## src/rtl/reset_pulse_generator.sv

```systemverilog
// reset_pulse_generator
//
// Gathers reset requests from several sources and stretches any accepted
// request into a reset pulse with a fixed width. A hold-off window with
// reset_out low follows every pulse. Sticky cause and power-on flags are
// kept for software readback.
//
// Ports:
//   clk          block clock
//   reset        synchronous, active-high reset (starts a power-on pulse)
//   req          per-source reset request, sampled every cycle
//   req_mask     per-source mask, 1 = source ignored
//   cause_clear  one-cycle pulse that clears cause and por
//   reset_out    registered reset pulse for the downstream synchronizers
//   busy         high while a pulse or its hold-off window is in progress
//   done         one-cycle pulse in the first hold-off cycle
//   cause        sticky OR of all accepted request sources
//   por          sticky power-on flag
module reset_pulse_generator #(
  parameter int NUM_SRC        = 4,
  parameter int PULSE_CYCLES   = 16,
  parameter int HOLDOFF_CYCLES = 8
) (
  input  logic               clk,
  input  logic               reset,
  input  logic [NUM_SRC-1:0] req,
  input  logic [NUM_SRC-1:0] req_mask,
  input  logic               cause_clear,
  output logic               reset_out,
  output logic               busy,
  output logic               done,
  output logic [NUM_SRC-1:0] cause,
  output logic               por
);

  localparam int CNT_MAX = (PULSE_CYCLES > HOLDOFF_CYCLES) ? PULSE_CYCLES : HOLDOFF_CYCLES;
  localparam int CW      = $clog2(CNT_MAX) + 1;

  localparam logic [CW-1:0] PULSE_LAST = CW'(PULSE_CYCLES - 1);
  localparam logic [CW-1:0] HOLD_LAST  = CW'(HOLDOFF_CYCLES - 1);

  typedef enum logic [1:0] {
    IDLE,
    ASSERT,
    HOLDOFF
  } state_t;

  state_t            state;
  state_t            state_next;
  logic [CW-1:0]     cnt;
  logic [CW-1:0]     cnt_next;
  logic              pend;
  logic              pend_next;
  logic [NUM_SRC-1:0] eff;
  logic              any_req;

  assign eff     = req & ~req_mask;
  assign any_req = |eff;

  // State register plus the sticky flags and the registered pulse output.
  always_ff @(posedge clk) begin
    if (reset) begin
      state     <= ASSERT;
      cnt       <= '0;
      pend      <= 1'b0;
      reset_out <= 1'b1;
      cause     <= '0;
      por       <= 1'b1;
    end else begin
      state     <= state_next;
      cnt       <= cnt_next;
      pend      <= pend_next;
      // Registered copy of the next state keeps req off any combinational
      // path to reset_out while still rising on the accepting edge.
      reset_out <= (state_next == ASSERT);
      // New eff bits are ORed in after the clear so a same-cycle capture wins.
      cause     <= (cause_clear ? '0 : cause) | eff;
      por       <= cause_clear ? 1'b0 : por;
    end
  end

  // Next-state and counter logic.
  always_comb begin
    state_next = state;
    cnt_next   = cnt + 1'b1;
    pend_next  = pend;
    case (state)
      IDLE: begin
        cnt_next = '0;
        if (any_req) begin
          state_next = ASSERT;
        end
      end
      ASSERT: begin
        if (cnt == PULSE_LAST) begin
          state_next = HOLDOFF;
          cnt_next   = '0;
        end
      end
      HOLDOFF: begin
        if (any_req) begin
          pend_next = 1'b1;
        end
        if (cnt == HOLD_LAST) begin
          cnt_next   = '0;
          pend_next  = 1'b0;
          state_next = (pend || any_req) ? ASSERT : IDLE;
        end
      end
      default: begin
        state_next = ASSERT;
        cnt_next   = '0;
        pend_next  = 1'b0;
      end
    endcase
  end

  // Status outputs decoded from the registered state.
  always_comb begin
    busy = (state != IDLE);
    done = (state == HOLDOFF) && (cnt == '0);
  end

endmodule

```

## config.mk

```make
export PLATFORM = ihp-sg13g2
export DESIGN_NAME = reset_pulse_generator
export DESIGN_NICKNAME = d
export VERILOG_FILES = /design/src/rtl/reset_pulse_generator.sv
export SDC_FILE = /design/constraint.sdc
export NUM_CORES = 1
export LEC_CHECK = 0
export BUFFER_PORTS_ARGS = -buffer_cell sg13g2_buf_2
export CAP_MARGIN = 20
export CORE_AREA = 20 20 83 86
export DETAILED_ROUTE_END_ITERATION = 12
export DIE_AREA = 0 0 103 106
export GPL_ROUTABILITY_DRIVEN = 1
export GPL_TIMING_DRIVEN = 0
export MAX_ROUTING_LAYER = Metal4
export PLACE_DENSITY = 0.61
export SKIP_CTS_REPAIR_TIMING = 1
export SYNTH_ARGS = -nofsm -noshare
export SYNTH_HDL_FRONTEND = slang
export SYNTH_SLANG_ARGS = --single-unit
```

## constraint.sdc

```tcl
create_clock -name clk -period 1 [get_ports clk]
set_input_delay 0.15 -clock clk [delete_from_list [all_inputs] [get_ports clk]]
set_output_delay 0.15 -clock clk [all_outputs]
set_load 0.01 [all_outputs]
```

==> impl_results.md <==
- Outcome: finished, final reports clean
- Largest net degree at the start of global routing: 9
- Die ar.: 10900 sq um
- Largest family of logic cells by synthesized area: simple AND/OR/NAND/NOR gates
- GP Congestion: around 0.64
- Worst slew pin tran: around 0.18 ns
- YS warnings: 1
- Tap cells: 0
- CP arrival: just over 1 ns
- Dpl cells: 97
- Clk_skew: between 0.003 and 0.004 ns
- Most frequent cells after synthesis: dfrbpq_1, a21oi_1, nand2_1, nand2b_1, nor2b_1
- Max-fanout violation count: 0
- HP Start: req[0]
- Sequential fraction of the synthesis area: between 50 and 60%
- Most frequent cell after synthesis: dfrbpq_1
- CP cell instances: buf_1 -> nand4_1 -> buf_1 -> xnor2_1 -> nand2_1 -> a21oi_1
- Cell area after layout: between 1500 and 2000 sq um
- R2R depth: 6
- Highest cell delay on the worst timing path: roughly 0.23 ns
- Hold EP: cause[0]$_SDFF_PP0_
- Vias: 592
- Grt total ovfl: 0
- CTS Root Buffer Type: buf_2
- Post-synth top area cell: dfrbpq_1
- Initial Utilization: about 31%
- Peak supply drop: about 9000 uV
- Nets: approximately 130
- Clock Path Buffers: 2
- Routed Antenna Nets: 0
- Period utilization: a little over nine tenths
- Std-Cell Rows: 16
- Worst hold path depth: 3
- Starting DRT DRC Count: 45
- Leakage: between 100 and 150 nW
- Power Dens Cells: around 620 nW/um^2
- Chip Width: around 100 um
- Crit Path Max Fanout: 5
- First-pass GRT wire length: between 3000 and 4000 um
- Critical path type: flip-flop to flip-flop
- Top Ports: 19
- Synth cell types: 23
- Clk pwr share: 18.0%
- Complex-gate fraction of the synthesized area: between 10% and 20%
- CTS buffer count: 3
- Comb pwr share: under 10%
- Multiplexer share of the synthesized area: 1.72%
- DRT Pass-1 Iters: 4
- Startpoint types: flip-flop
- Critical Path RT: around 1.1 ns
- Finished Core Util: approximately 41%
- Total of max-cap violations: 0
- Simple-Gate Fraction of Synth Area: between 20 and 30%
- CTS clk-pin slew, worst paths: around 0.080 ns
- Area growth from synthesis to layout: 34.6%
- Slowest stage cell, crit path: dfrbpq_2
- Slew Limit Headroom: a little over 90%
- DR DRC count: 0
- Antenna violations before repair: 0
- Synthesized area: 1160 sq um
- Final Hold Viols: 0
- #FFs+latches synth: 13
- Final cell count without fillers: 113
- Vias in the first global route: slightly below 600
- Vias per inst: about 5.2
- Share of the synthesized area in the top cell type: between 50% and 60%
- Sw Share: ~16%
- CTS sink cnt: 13
- Internal Power: 0.817 mW
- Most frequent cell on the critical path: buf_1
- R2R setup slack: roughly 0.033 ns
- Reg-to-Reg End: cnt[4]$_SDFF_PP0_
- Cells after synthesis: 66
- GRT Total Usage: 4.16%
- IO buf count: 18
- Pins over their slew limit: 0
- Core area: about 3800 sq um
- Detailed Route WL: between 2000 and 2500 um
- DP Area: 1420 sq um
- Critical R2R Launch: cnt[0]$_SDFF_PP0_
- Xor/xnor share of the synthesized area: about 5%
- Fmax: just over 1 GHz
- RSZ-0062 raised after global routing: true
- Top_reg_cell synth: dfrbpq_1
- Tmin final: ~0.97 ns
- Critical path endpoint category: flip-flop
- Reg power frac: around three quarters
- DR WL/cell: between 15 and 20 um
- Hold Path Class: primary input to flip-flop
- Post-Syn Area per Cell: around 18 sq um
- # diodes: 0
- Worst-Skew Late Latency: 0.18 ns
- H-tree depth: 1
- Final setup vio count: 0
- Main area contributors after synthesis: dfrbpq_1, a21oi_1, nand2b_1
- Share of layout cells above drive strength 1: between 20% and 30%
- CTS tree: built
- Die Ht: approximately 110 um
- P_sw: 0.155 mW
-- final cells by class --
class / instances / area, sq um
fill: 251 / 2220
sequential: 13 / 644
multi-input combinational: 49 / 503
timing repair buffer: 31 / 258
tie: 13 / 94.3
clock buffer: 3 / 27.2
buffer: 1 / 14.5
inverter: 2 / 12.7
clock inverter: 1 / 5.44
-- layer usage --
metal | vias up | wire, um | global-route usage, % | share of wire, %
Metal5 | - | 0 | - | 0
Metal4 | 0 | 39 | 0 | 1.7
Metal3 | 8 | 1110 | 5.37 | 50
Metal2 | 268 | 1090 | 6.62 | 49
Metal1 | 316 | - | - | -
-- layout by cell type (no fill, tap or decap), types with 2 or more instances in the layout --
cell type and count:
buf_2 21, tiehi 13, buf_1 13, dfrbpq_1 9, a21oi_1 8, nand2b_1 6, nand2_1 6, nor2b_1 4
dfrbpq_2 4, and2_1 3, xnor2_1 3, inv_1 2, nand3_1 2, nand4_1 2, nor2_1 2, a21o_1 2
-- critical path, delay by kind of cell (launching register included) --
kind	cells	cell delay, ns
flip-flops	1	0.23
AO/OA/AOI/OAI	1	0.07
buffers and inverters	2	0.21
AND/OR/NAND/NOR	2	0.25
XOR/XNOR	1	0.07
-- logic make-up after synthesis --
group / count (synthesis)
and+or+nand+nor: 32
DFF: 13
AOI/OAI and AO/OA: 12
xor gates and xnor gates: 4
buffers and inverters: 3
muxes: 1
other: 1
-- per-stage QoR --
stage	setup TNS (ns)	hold slack, ns	total power, mW	setup slack (ns)
floorplan	0	0.261	0.774	0.179
global placement	0	0.273	0.802	0.0588
detailed placement	0	0.277	0.804	0.0664
CTS	-0.170	0.157	0.973	-0.170
global route	-0.181	0.156	1.01	-0.0622
finish	0	0.165	0.972	0.0327
-- state kept, by name, indices dropped and copies added (netlist names) --
signal  flops
cause       4
cnt         5
por         1
pend        1
state       2
-- power groups by stage --
stage,Combinational (mW),Sequential (mW),Clock [mW]
floorplan,0.0369,0.738,0
global placement,0.0651,0.737,0
detailed placement,0.0669,0.737,0
CTS,0.0673,0.721,0.185
global route,0.0819,0.724,0.205
finish,0.0727,0.725,0.174
-- worst max path at each step --
stage | from | endpoint | slack (ns) | depth (start not counted)
after global placement | state[1]$_SDFF_PP0_ | done | 0.06 | 4
after CTS | state[1]$_SDFF_PP0_ | done | -0.17 | 4
after floorplan | cnt[3]$_SDFF_PP0_ | state[0]$_SDFF_PP1_ | 0.18 | 4
after global routing | cnt[0]$_SDFF_PP0_ | state[0]$_SDFF_PP1_ | -0.06 | 5
after detailed placement | state[1]$_SDFF_PP0_ | done | 0.07 | 4
final | cnt[0]$_SDFF_PP0_ | cnt[4]$_SDFF_PP0_ | 0.03 | 6
No activity file was read; power rests on OpenSTA's default activity.
